<file path="config.mk">
export PLATFORM = asap7
export DESIGN_NAME = ground_state_scroller
export DESIGN_NICKNAME = d
export VERILOG_FILES = /design/src/rtl/ground_state_scroller.sv
export SDC_FILE = /design/constraint.sdc
export NUM_CORES = 1
export LEC_CHECK = 0
export BUFFER_PORTS_ARGS = -buffer_cell BUFx2_ASAP7_75t_R
export CAP_MARGIN = 20
export CORE_MARGIN = 0.5
export CORE_UTILIZATION = 34
export CORNER = TC
export CTS_BUF_LIST = BUFx8_ASAP7_75t_R
export DETAILED_ROUTE_END_ITERATION = 16
export MAX_ROUTING_LAYER = M5
export PLACE_DENSITY = 0.63
export SYNTH_ARGS = -nofsm -noshare
export SYNTH_HDL_FRONTEND = slang
export SYNTH_SLANG_ARGS = --single-unit
export TNS_END_PERCENT = 1
</file>
<file path="constraint.sdc">
# times in ps, capacitances in fF
create_clock -name clk_100Hz -period 970 [get_ports clk_100Hz]
set_input_delay 48.5 -clock clk_100Hz [delete_from_list [all_inputs] [get_ports clk_100Hz]]
set_output_delay 48.5 -clock clk_100Hz [all_outputs]
set_load 10 [all_outputs]
</file>
<file path="src/rtl/ground_state_scroller.sv">
// ground_state_scroller: wrapping ground x-offset generator
// with a saturating, periodically accelerating scroll speed.
module ground_state_scroller #(
  parameter int GROUND_WIDTH = 1200,
  parameter int SPEED_INIT   = 2,
  parameter int SPEED_MAX    = 15,
  parameter int ACCEL_TICKS  = 1000
) (
  input  logic        clk_100Hz,
  input  logic        rst,
  input  logic        run,
  output logic [15:0] ground_x,
  output logic [3:0]  speed,
  output logic        wrap
);

  localparam int CW =
    (ACCEL_TICKS > 1) ? $clog2(ACCEL_TICKS) : 1;

  localparam logic [CW-1:0] ACC_LAST =
    CW'(ACCEL_TICKS - 1);
  localparam logic [16:0] GW17 =
    17'(GROUND_WIDTH);
  localparam logic [3:0] SMAX =
    4'(SPEED_MAX);
  localparam logic [3:0] SINIT =
    4'(SPEED_INIT);

  logic [15:0]   r_x;
  logic [3:0]    r_speed;
  logic [CW-1:0] r_acc;
  logic          r_wrap;

  logic [16:0]   w_sum;
  logic          w_wrap;
  logic [15:0]   w_x_next;
  logic          w_acc_last;
  logic [3:0]    w_speed_inc;
  logic [CW-1:0] w_acc_next;

  // Full-width step and wrap compare, plus the
  // saturating speed increment and accel counter step.
  always_comb begin
    w_sum       = {1'b0, r_x} + {13'd0, r_speed};
    w_wrap      = (w_sum >= GW17);
    w_x_next    = w_sum[15:0];
    if (w_wrap) begin
      w_x_next  = 16'(w_sum - GW17);
    end
    w_acc_last  = (r_acc == ACC_LAST);
    w_acc_next  = r_acc + CW'(1);
    if (w_acc_last) begin
      w_acc_next = '0;
    end
    w_speed_inc = r_speed + 4'd1;
    if (r_speed >= SMAX) begin
      w_speed_inc = SMAX;
    end
  end

  // Position and wrap pulse: advance on running ticks,
  // wrap pulse clears on every other tick.
  always_ff @(posedge clk_100Hz) begin
    if (rst) begin
      r_x    <= '0;
      r_wrap <= 1'b0;
    end else if (run) begin
      r_x    <= w_x_next;
      r_wrap <= w_wrap;
    end else begin
      r_wrap <= 1'b0;
    end
  end

  // Acceleration: count running ticks and bump speed
  // once per interval; progress holds while frozen.
  always_ff @(posedge clk_100Hz) begin
    if (rst) begin
      r_acc   <= '0;
      r_speed <= SINIT;
    end else if (run) begin
      r_acc <= w_acc_next;
      if (w_acc_last) begin
        r_speed <= w_speed_inc;
      end
    end
  end

  assign ground_x = r_x;
  assign speed    = r_speed;
  assign wrap     = r_wrap;

endmodule

</file>
### After elaboration in Yosys (flattened, before gate mapping)

Cells that the tools add are included.

| word-level totals | value |
|---|---|
| bits in registers | 31 |
| output and inout port bits | 21 |

| operators by class | value |
|---|---|
| eq/ne operators | 1 |
| multiplexer cells | 3 |
| add/sub/neg operators | 4 |
| reductions and logical operators | 2 |
| bitwise gates (word level) | 1 |
| order comparisons | 2 |

Operators with widths:

| operator | number |
|---|---|
| $add 16x4->17 | 1 |
| $ge 17x11->1 const B | 1 |
| $mux 16 | 1 |
| $sub 16x11->16 const B | 1 |
| $add 10x1->10 const B | 1 |
| $eq 10x10->1 const B | 1 |
| $mux 10 | 1 |
| $add 4x1->4 const B | 1 |
| $ge 4x4->1 const B | 1 |
| $mux 4 | 1 |
| $reduce_and 2->1 | 1 |
| $reduce_or 2->1 | 1 |
| $not 1->1 | 1 |

### Depth between registers and ports, before layout

Gate-level depths: netlist of run 1.

| depth | value |
|---|---|
| depth in word-level cells | 3 |
| mapped depth | 12 |
| mapped depth without buffers | 10 |

### Worst setup path before layout of run 1

OpenSTA, ideal clock, no wires.

| timing path | value |
|---|---|
| path type | register to register |
| start point | reg r_speed[1], in the netlist speed[1] |
| end point | reg r_x[4], in the netlist ground_x[4] |
| data arrival time | 456.4 ps |
| data required time | 963.2 ps |
| period minus slack after synthesis | 463.2 ps |
| slack | 506.8 ps |
| cell stages (with the launch flop) | 11 |
| path through | DFFHQNx1 INVx1 FAx1 OA22x2 AO221x1 BUFx6f OR3x2 AND5x2 NAND3x1 XNOR2x2 OA211x2 |

| between the ends | value |
|---|---|
| longest elaborated chain between the ends | 3 |
| elaborated cells on any way between the ends | 4 |
| those cells by class | add/sub: 2; order compare: 1; mux: 1 |

Ends and longest elaborated chain:

| what | line | text |
|---|---|---|
| from (decl) | 30 | `logic [3:0] r_speed;` |
| from (signal assigned) | 84 | `r_speed <= w_speed_inc;` |
| $add 16x4->17 (*) | 44 | `w_sum = {1'b0, r_x} + {13'd0, r_speed};` |
| $sub 16x11->16 or $ge 17x11->1 (tied branches) | 48, 45 |  |
| $mux 16 (*) | 47 | `if (w_wrap) begin` |
| to (signal assigned) | 68 | `r_x <= w_x_next;` |
| to (decl) | 29 | `logic [15:0] r_x;` |

Every way passes the cells marked *; elsewhere a longest branch is shown, timed or not.
A chain may end at the register's enable or synchronous reset.

### Final worst setup path of run 1

Ends and elaborated chain as after synthesis.

==> results.yml, run 1 <==
synthesis:
  yosys.area.top_type: "DFFHQNx1"
  async_reset_ff_share_pct: 0
  synth_commonest_cells: "INVx1 (35), DFFHQNx1 (31), AND3x1 (19), OR3x1 (17), AO21x1 (15)"
  synth_nets: 251
  netlist_area_um2: 29.9
  synth_most_common_cell: "INVx1"
  synth_cells: 247
  synth_ff_type: "DFFHQNx1"
  yosys_register_bits: 31
  yosys-top-cells-area: "DFFHQNx1 (30%), AND3x1 (5.6%), INVx1 (5.1%), OR3x1 (5.0%), OA21x2 (4.4%)"
  seq_area_frac_synth_pct: 30.2
  yosysTopAreaCellShare_pct: 30.2
  yosysWarnings: 1
  avgSynthCellArea_um2: 0.121
  yosys.cell_types.count: 36
sta:
  relSlewSlack_pct: 43.5
  min_period_over_period_pct: 46.1
  fmax_mhz: 2230
  final-hold-violation-count: 0
  drv_slew: 0
  setup_viol: 0
  worst_slew_pin_slew_ps: 181
  finalWorstSetupSlack_ps: 522
  tns_ps: 0
  min_period_ps: 448
  grt_setup_unrepaired: "no"
  skew_ps: 2.35
cells_and_area:
  layout.nets: 265
  final_area_um2: 33.1
  area_growth_pct: 10.7
  drive_gt1_share_pct: 31.7
  fillCellCount: 421
  fin_util_pct: 38.6
  antenna_cells: 0
clocking:
  cts_hold_buffers: 0
  cts-root-buf: "BUFx8"
  cts_setup_buffers: 0
  cts_buffers: 5
  clk_latency_ps: 48
  htreeDepth: 2
  cts_resized: 0
  cts_tree: "done"
  clock-sinks: 31
  clk_pin_slew_ps: 16
  clockBufferDepth: 2
setup_path:
  critPathKind: "reg2reg"
  cp-end-kind: "flop"
  start_kind: "flop"
  r2r_setup_slack_ps: 522
  r2r-start: "speed[1]$_SDFFE_PP1P_"
  worstPathRequired_ps: 1011
  arrival_ps: 489
  cp_max_fo: 9
  r2r_end: "ground_x[4]$_SDFFE_PP0P_"
  rr_worst_depth: 9
global_routing:
  track_usage_pct: 8.30
  grt_max_degree: 26
  grt_pass1_vias: 1951
  grt_overflow: 0
  grt_pass1_wl_um: 899
floorplanning:
  coreArea_um2: 85.8
  initial_core_util_pct: 34.9
  die-area_um2: 108
  pin_count: 24
  die_height_um: 10.4
  rows: 34
  die_x_um: 10.4
routing:
  first_pass_iters: 3
  routed_wl_um: 535
  drtIter0Drc: 33
  drc: 0
  viasPerCell: 6.59
  drtAntennaViolNets: 0
  vias: 2176
  routedWlPerCell_um: 1.62
worst_hold_path:
  hold_end: "speed[3]$_SDFFE_PP0P_"
  whs_path_depth: 2
  min-delay-start: "rst"
  hold_class: "in2reg"
placement:
  portBuffers: 23
  gp_congestion: 0.590
  post-dp-hpwl_um: 385
  pre_cts_ws_ps: 526
  placed_area_um2: 32.0
flow_run:
  maxCapViolCount: 0
power_and_ir_drop:
  p_leak_nw: 28.6
  p_per_area_nw_per_um2: 4680
  max-vdd-ir-drop_mv: 1.33
outcome:
  status: "finished clean"
[worst max path at each step]
stage | end | from | depth (start not counted)
global placement | ground_x[4]$_SDFFE_PP0P_ | speed[0]$_SDFFE_PP0P_ | 10
detailed placement | ground_x[4]$_SDFFE_PP0P_ | speed[0]$_SDFFE_PP0P_ | 10
CTS | ground_x[4]$_SDFFE_PP0P_ | speed[0]$_SDFFE_PP0P_ | 10
finish | ground_x[4]$_SDFFE_PP0P_ | speed[1]$_SDFFE_PP1P_ | 9
global route | ground_x[4]$_SDFFE_PP0P_ | speed[1]$_SDFFE_PP1P_ | 9
floorplan | ground_x[4]$_SDFFE_PP0P_ | speed[1]$_SDFFE_PP1P_ | 10
[cells by family after synthesis]
logic type,synth area share (%)
simple gates,27.6
xor+xnor,5.40
compound gates,24.0
fa+ha+maj,2.43
buf+inv,10.4
flops,30.2
[per-stage QoR]
stage | hold WS, ps | cells | total power, W
floorplan | 62.8 | 247 | 0.000115
global placement | 65.6 | 322 | 0.000122
detailed placement | 65.3 | 322 | 0.000122
CTS | 31.8 | 330 | 0.000156
global route | 34.2 | 330 | 0.000160
finish | 32.4 | 330 | 0.000155
[routing by layer]
layer | vias to the layer above | routed length (um) | GRT usage (%)
M7 | - | 0 | -
M6 | 0 | 0 | -
M5 | 0 | 11 | 1.62
M4 | 15 | 36 | 2.16
M3 | 88 | 252 | 12.0
M2 | 1199 | 236 | 15.4
M1 | 874 | - | -
[final cells by class]
type | count | area [um^2] | area share (%)
Clock buffer | 5 | 0.875 | 2.64
Clock inverter | 3 | 0.233 | 0.704
Timing Repair Buffer | 23 | 1.68 | 5.06
Sequential cell | 31 | 9.04 | 27.3
Inverter | 35 | 1.53 | 4.62
Multi-Input combinational cell | 165 | 17.8 | 53.7
Tap cell | 68 | 1.98 | 5.98
[placed cells by master, fill, tap and decap left out, drive strengths merged]
cell type | netlist | layout
AOI221 | 1 | 1
AO31 | 2 | 2
DFFHQN | 31 | 31
INV | 35 | 38
AO22 | 2 | 2
AND4 | 1 | 1
AND5 | 2 | 2
AO32 | 3 | 3
AND2 | 9 | 9
NOR3 | 1 | 1
XNOR2 | 9 | 9
AOI22 | 1 | 1
OA211 | 6 | 6
XOR2 | 1 | 1
FA | 1 | 1
AND3 | 19 | 19
OR2 | 5 | 5
AOI21 | 7 | 7
AO221 | 1 | 1
NAND3 | 1 | 1
NAND2 | 12 | 12
BUF | 16 | 28
NOR2 | 9 | 9
OA21 | 13 | 13
OA22 | 2 | 2
OR3 | 18 | 18
AO21 | 15 | 15
AOI211 | 2 | 2
MAJ | 4 | 4
OAI21 | 7 | 7
OR4 | 11 | 11
[critical path, cell delays in order, from the launching register on]
cell and delay [ps]:
DFFHQNx1 66, INVx1 30, FAx1 52, OA22x2 34
AO221x1 53, NOR2x1 30, OR4x1 60, NAND3x1 41
XNOR2x2 43, OA211x2 30
[registers in the layout (all words and copies together), names as in the netlist]
signal    cells
wrap          1
ground_x     16
r_acc        10
speed         4
[power by group]
part | internal [W] | switching [W]
registers | 0.0000457 | 0.00000791
logic | 0.0000271 | 0.0000397
clock network | 0.0000188 | 0.0000159
Power figures use the tool's default switching activity.
==> inputs of run 2 (changes only) <==
==> constraint.sdc (replaced) <==
# times in ps, capacitances in fF
create_clock -name clk_100Hz -period 450 [get_ports clk_100Hz]
set_input_delay 22.5 -clock clk_100Hz [delete_from_list [all_inputs] [get_ports clk_100Hz]]
set_output_delay 22.5 -clock clk_100Hz [all_outputs]
set_load 10 [all_outputs]
==> run 2 against run 1 <==
Compared with the run above:
- clock power up 120%
- die area unchanged
- non-clock buffer count up 4
- design area up 1.3%
- register-to-register slack worse by 490 ps
- first-iteration DRC count up 3.0%
- sequential share of layout area down 0.36 points
- largest power group unchanged
==> results.yml, run 2 (synthesized netlist as in run 1, its figures left out) <==
outcome:
  status: "finished clean"
cells_and_area:
  antenna_cells: 0
  final_cell_count_no_fill: 334
  largest_register_ffs: 16
  layout.nets: 269
  layout_commonest_cell: "INVx1"
  drive_gt1_share_pct: 33.1
  fillCellCount: 443
  fin_util_pct: 39.2
  layout_common_cells: "INVx1 (34), DFFHQNx1 (31), BUFx2 (23)"
  final_area_um2: 33.6
  area_growth_pct: 12.1
sta:
  tns_ps: 0
  setup_viol: 0
  grt_setup_unrepaired: "no"
  worst_slew_pin_slew_ps: 178
  final-hold-violation-count: 0
  hold_ws_ps: 6.47
  drv_slew: 0
  skew_ps: 2.66
  relSlewSlack_pct: 44.2
  min_period_over_period_pct: 92.9
  min_period_ps: 418
  fmax_mhz: 2390
clocking:
  cts_resized: 0
  cts_setup_buffers: 0
  cts_buffers: 5
  clockBufferDepth: 2
  clk_pin_slew_ps: 14
  clock-sinks: 31
  cts_hold_buffers: 0
  clk_latency_ps: 48
  cts_tree: "done"
  htreeDepth: 2
  cts-root-buf: "BUFx8"
worst_hold_path:
  whs_path_depth: 2
  min-delay-start: "rst"
  hold_end: "speed[3]$_SDFFE_PP0P_"
  hold_class: "in2reg"
setup_path:
  cp_max_fo: 6
  r2r_end: "ground_x[4]$_SDFFE_PP0P_"
  slowest_stage: "DFFHQNx1"
  crit_path_cell_trace: "OR2x2, INVx1, FAx1, OA22x2, AO221x1, NOR2x1, OR4x1, NAND3x1, XNOR2x2, OA211x2"
  critPathKind: "reg2reg"
  r2r_setup_slack_ps: 32
  start_kind: "flop"
  rr_worst_depth: 10
  slowest_delay_ps: 63
  worstPathRequired_ps: 491
  cp-end-kind: "flop"
  arrival_ps: 459
  r2r-start: "speed[0]$_SDFFE_PP0P_"
routing:
  viasPerCell: 6.70
  vias: 2238
  drt-m2-wl_um: 238
  first_pass_iters: 4
  drc: 0
  routed-wl-m4_um: 30
  dr_wl_m3_um: 255
  routed_wl_um: 537
  routedWlPerCell_um: 1.61
  drtIter0Drc: 34
  drtAntennaViolNets: 0
placement:
  portBuffers: 23
  post-dp-hpwl_um: 386
  placed_area_um2: 32.4
  dp.cells: 326
  gp_congestion: 0.587
floorplanning:
  initial_core_util_pct: 34.9
  die_height_um: 10.4
  pin_count: 24
  die-area_um2: 108
  coreArea_um2: 85.8
  rows: 34
  die_x_um: 10.4
global_routing:
  grt_max_degree: 26
  grt_overflow: 0
  track_usage_pct: 8.28
  grt_pass1_wl_um: 909
  grt_pass1_vias: 2009
power_and_ir_drop:
  p_leak_nw: 29.4
  seq_power_share_pct: 33.8
  swShare_pct: 39.7
  intPower_w: 0.000204
  combPwrFrac_pct: 43.3
  p_per_area_nw_per_um2: 10100
  p_sw_w: 0.000134
  p_clk_share_pct: 22.9
  max-vdd-ir-drop_mv: 2.37
flow_run:
  maxCapViolCount: 0
-- run 2: changes by cell type in the layout (fill, tap and decap cells not counted), sizes merged --
cell and change:
BUF +5, INV -1
-- run 2: layout make-up --
cell class / instances / area, um^2 / share of cell area [%]
sequential: 31 / 9.04 / 26.9
tap: 68 / 1.98 / 5.91
timing repair buffer: 27 / 2.03 / 6.04
multi-input combinational: 165 / 17.8 / 53.0
clock buffer: 6 / 1.05 / 3.13
inverter: 35 / 1.55 / 4.60
clock inverter: 2 / 0.131 / 0.391
-- run 2: per-layer routing --
| layer | share of wire, % | vias up | global-route usage, % |
|---|---|---|---|
| M1 | - | 882 | - |
| M5 | 2.2 | 0 | 1.62 |
| M2 | 44 | 1233 | 15.6 |
| M6 | 0 | 0 | - |
| M7 | 0 | - | - |
| M4 | 5.6 | 18 | 1.86 |
| M3 | 47 | 105 | 12.0 |
-- run 2: power by group through the flow --
stage	Sequential [W]	Clock (W)	Combinational, W
6_report	0.000114	0.0000775	0.000147
4_1_cts	0.000114	0.0000782	0.000146
5_1_grt	0.000116	0.0000815	0.000152
3_3_place_gp	0.000117	0	0.000146
3_5_place_dp	0.000117	0	0.000146
2_1_floorplan	0.000108	0	0.000140
-- run 2: through the flow --
stage	setup slack, ps	total power (W)
floorplan	10.7	0.000248
global placement	44.4	0.000263
detailed placement	36.9	0.000263
CTS	32.9	0.000339
global route	17.1	0.000349
finish	31.8	0.000338
-- run 2: worst max-delay path, delay by kind of cell (launching register included) --
family	cells	cell delay, ps
compound gates	3	97
buf+inv	1	12
xor+xnor	1	43
simple gates	4	153
flops	1	63
fa+ha+maj	1	42
-- run 2: worst max path at each step --
stage | start | endpoint | cells past startpoint
finish | speed[0]$_SDFFE_PP0P_ | ground_x[4]$_SDFFE_PP0P_ | 10
global route | speed[0]$_SDFFE_PP0P_ | ground_x[4]$_SDFFE_PP0P_ | 10
CTS | speed[0]$_SDFFE_PP0P_ | ground_x[4]$_SDFFE_PP0P_ | 10
detailed placement | speed[0]$_SDFFE_PP0P_ | ground_x[4]$_SDFFE_PP0P_ | 10
global placement | speed[0]$_SDFFE_PP0P_ | ground_x[4]$_SDFFE_PP0P_ | 10
floorplan | ground_x[1]$_SDFFE_PP0P_ | ground_x[4]$_SDFFE_PP0P_ | 10
==> inputs of run 3 (changes only) <==
--- a/config.mk
+++ b/config.mk
@@ -14,6 +14,7 @@
 export DETAILED_ROUTE_END_ITERATION = 16
 export MAX_ROUTING_LAYER = M5
 export PLACE_DENSITY = 0.63
+export SLEW_MARGIN = 15
 export SYNTH_ARGS = -nofsm -noshare
 export SYNTH_HDL_FRONTEND = slang
 export SYNTH_SLANG_ARGS = --single-unit
==> constraint.sdc (replaced) <==
# times in ps, capacitances in fF
create_clock -name clk_100Hz -period 450 [get_ports clk_100Hz]
set_input_delay 67.5 -clock clk_100Hz [delete_from_list [all_inputs] [get_ports clk_100Hz]]
set_output_delay 67.5 -clock clk_100Hz [all_outputs]
set_load 10 [all_outputs]
==> run 3 against run 2 <==
Compared with the run above:
- critical path depth unchanged
- clock power down 7.1%
- largest power group unchanged
- largest cell class unchanged
- routed wire length up 4.3%
- highest routed layer unchanged
- critical path type unchanged
- critical endpoint unchanged
- combinational power about the same
- first-iteration DRC count up 18%
==> results.yml, run 3 (synthesized netlist as in run 1, its figures left out) <==
floorplanning:
  die-area_um2: 108
  pin_count: 24
  die_height_um: 10.4
  coreArea_um2: 85.8
  rows: 34
  initial_core_util_pct: 34.9
  die_x_um: 10.4
clocking:
  cts_resized: 0
  cts-root-buf: "BUFx8"
  clk_latency_ps: 48
  clockBufferDepth: 2
  clock-sinks: 31
  cts_tree: "done"
  clk_pin_slew_ps: 15
  cts_setup_buffers: 0
  cts_hold_buffers: 0
  cts_buffers: 5
  htreeDepth: 2
setup_path:
  cp-end-kind: "flop"
  worstPathRequired_ps: 492
  crit_path_cell_trace: "OR2x2, INVx1, FAx1, OA22x2, AO221x1, NOR2x1, OR4x1, NAND3x1, XNOR2x2, OA211x2"
  slowest_stage: "DFFHQNx1"
  path_buf_inv: 1
  cp_top_family: "simple AND/OR/NAND/NOR gates"
  start_kind: "flop"
  slowest_delay_ps: 64
  r2r-start: "speed[0]$_SDFFE_PP0P_"
  r2r_setup_slack_ps: 27
  rr_worst_depth: 10
  arrival_ps: 465
  r2r_end: "ground_x[4]$_SDFFE_PP0P_"
  cp_max_fo: 6
  critPathKind: "reg2reg"
cells_and_area:
  layout_common_cells: "INVx1 (35), DFFHQNx1 (31), BUFx2 (23)"
  antenna_cells: 0
  largest_register_ffs: 16
  fin_util_pct: 39.1
  fillCellCount: 441
  drive_gt1_share_pct: 33.0
  area_growth_pct: 12.0
  layout.nets: 270
  layout_commonest_cell: "INVx1"
placement:
  gp_congestion: 0.590
  post-dp-hpwl_um: 402
  portBuffers: 23
worst_hold_path:
  whs_path_depth: 2
  min-delay-start: "rst"
  hold_class: "in2reg"
  hold_end: "speed[3]$_SDFFE_PP0P_"
sta:
  final-hold-violation-count: 0
  grt_setup_unrepaired: "no"
  min_period_ps: 423
  worst_slew_pin_slew_ps: 138
  fmax_mhz: 2360
  setup_viol: 0
  relSlewSlack_pct: 56.9
  tns_ps: 0
  hold_ws_ps: 49.9
  skew_ps: 2.02
  drv_slew: 0
  min_period_over_period_pct: 94.0
routing:
  drc: 0
  routedWlPerCell_um: 1.67
  drtAntennaViolNets: 0
  drtIter0Drc: 40
  viasPerCell: 6.63
  first_pass_iters: 2
  routed_wl_um: 560
  vias: 2220
outcome:
  status: "finished clean"
power_and_ir_drop:
  max-vdd-ir-drop_mv: 3.30
  p_per_area_nw_per_um2: 9940
  p_leak_nw: 29.3
flow_run:
  maxCapViolCount: 0
global_routing:
  grt_overflow: 0
  track_usage_pct: 8.59
  grt_max_degree: 24
  grt_pass1_vias: 2063
  grt_pass1_wl_um: 929
[run 3: worst max path at each step]
| stage | slack, ps | start | end | depth (start not counted) |
|---|---|---|---|---|
| final | 27 | speed[0]$_SDFFE_PP0P_ | ground_x[4]$_SDFFE_PP0P_ | 10 |
| after global routing | 17 | speed[0]$_SDFFE_PP0P_ | ground_x[4]$_SDFFE_PP0P_ | 10 |
| after CTS | 30 | speed[0]$_SDFFE_PP0P_ | ground_x[4]$_SDFFE_PP0P_ | 10 |
| after detailed placement | 33 | speed[0]$_SDFFE_PP0P_ | ground_x[4]$_SDFFE_PP0P_ | 10 |
| after global placement | 45 | speed[0]$_SDFFE_PP0P_ | ground_x[8]$_SDFFE_PP0P_ | 10 |
| after floorplan | 11 | ground_x[1]$_SDFFE_PP0P_ | ground_x[4]$_SDFFE_PP0P_ | 10 |
[run 3: power by group]
group	total [W]	leakage [nW]	internal [W]	switching, W
Combinational	0.000147	21.0	0.0000593	0.0000878
Sequential	0.000114	6.87	0.0000986	0.0000159
Clock	0.0000720	1.37	0.0000398	0.0000322
[run 3: metal layers]
metal	global-route usage, %	wire [um]	vias to the layer above
M5	2.09	14	0
M6	-	0	0
M3	12.9	268	104
M7	-	0	-
M1	-	-	884
M2	15.2	246	1214
M4	1.98	30	18
[run 3: through the flow]
stage | power, W | instance area, um^2 | setup slack [ps] | instances
2_1_floorplan | 0.000248 | 30.0 | 10.7 | 247
3_3_place_gp | 0.000263 | 32.5 | 44.5 | 327
3_5_place_dp | 0.000264 | 32.5 | 33.2 | 327
4_1_cts | 0.000334 | 33.5 | 30.1 | 335
5_1_grt | 0.000343 | 33.5 | 16.7 | 335
6_report | 0.000333 | 33.5 | 26.8 | 335
[run 3: cell type report]
class	count	area (um^2)	area share (%)
inverter	35	1.55	4.61
clock buffer	5	0.875	2.61
tap	68	1.98	5.91
multi-input combinational	165	17.8	53.1
sequential	31	9.04	26.9
clock inverter	3	0.190	0.565
timing repair buffer	28	2.11	6.30
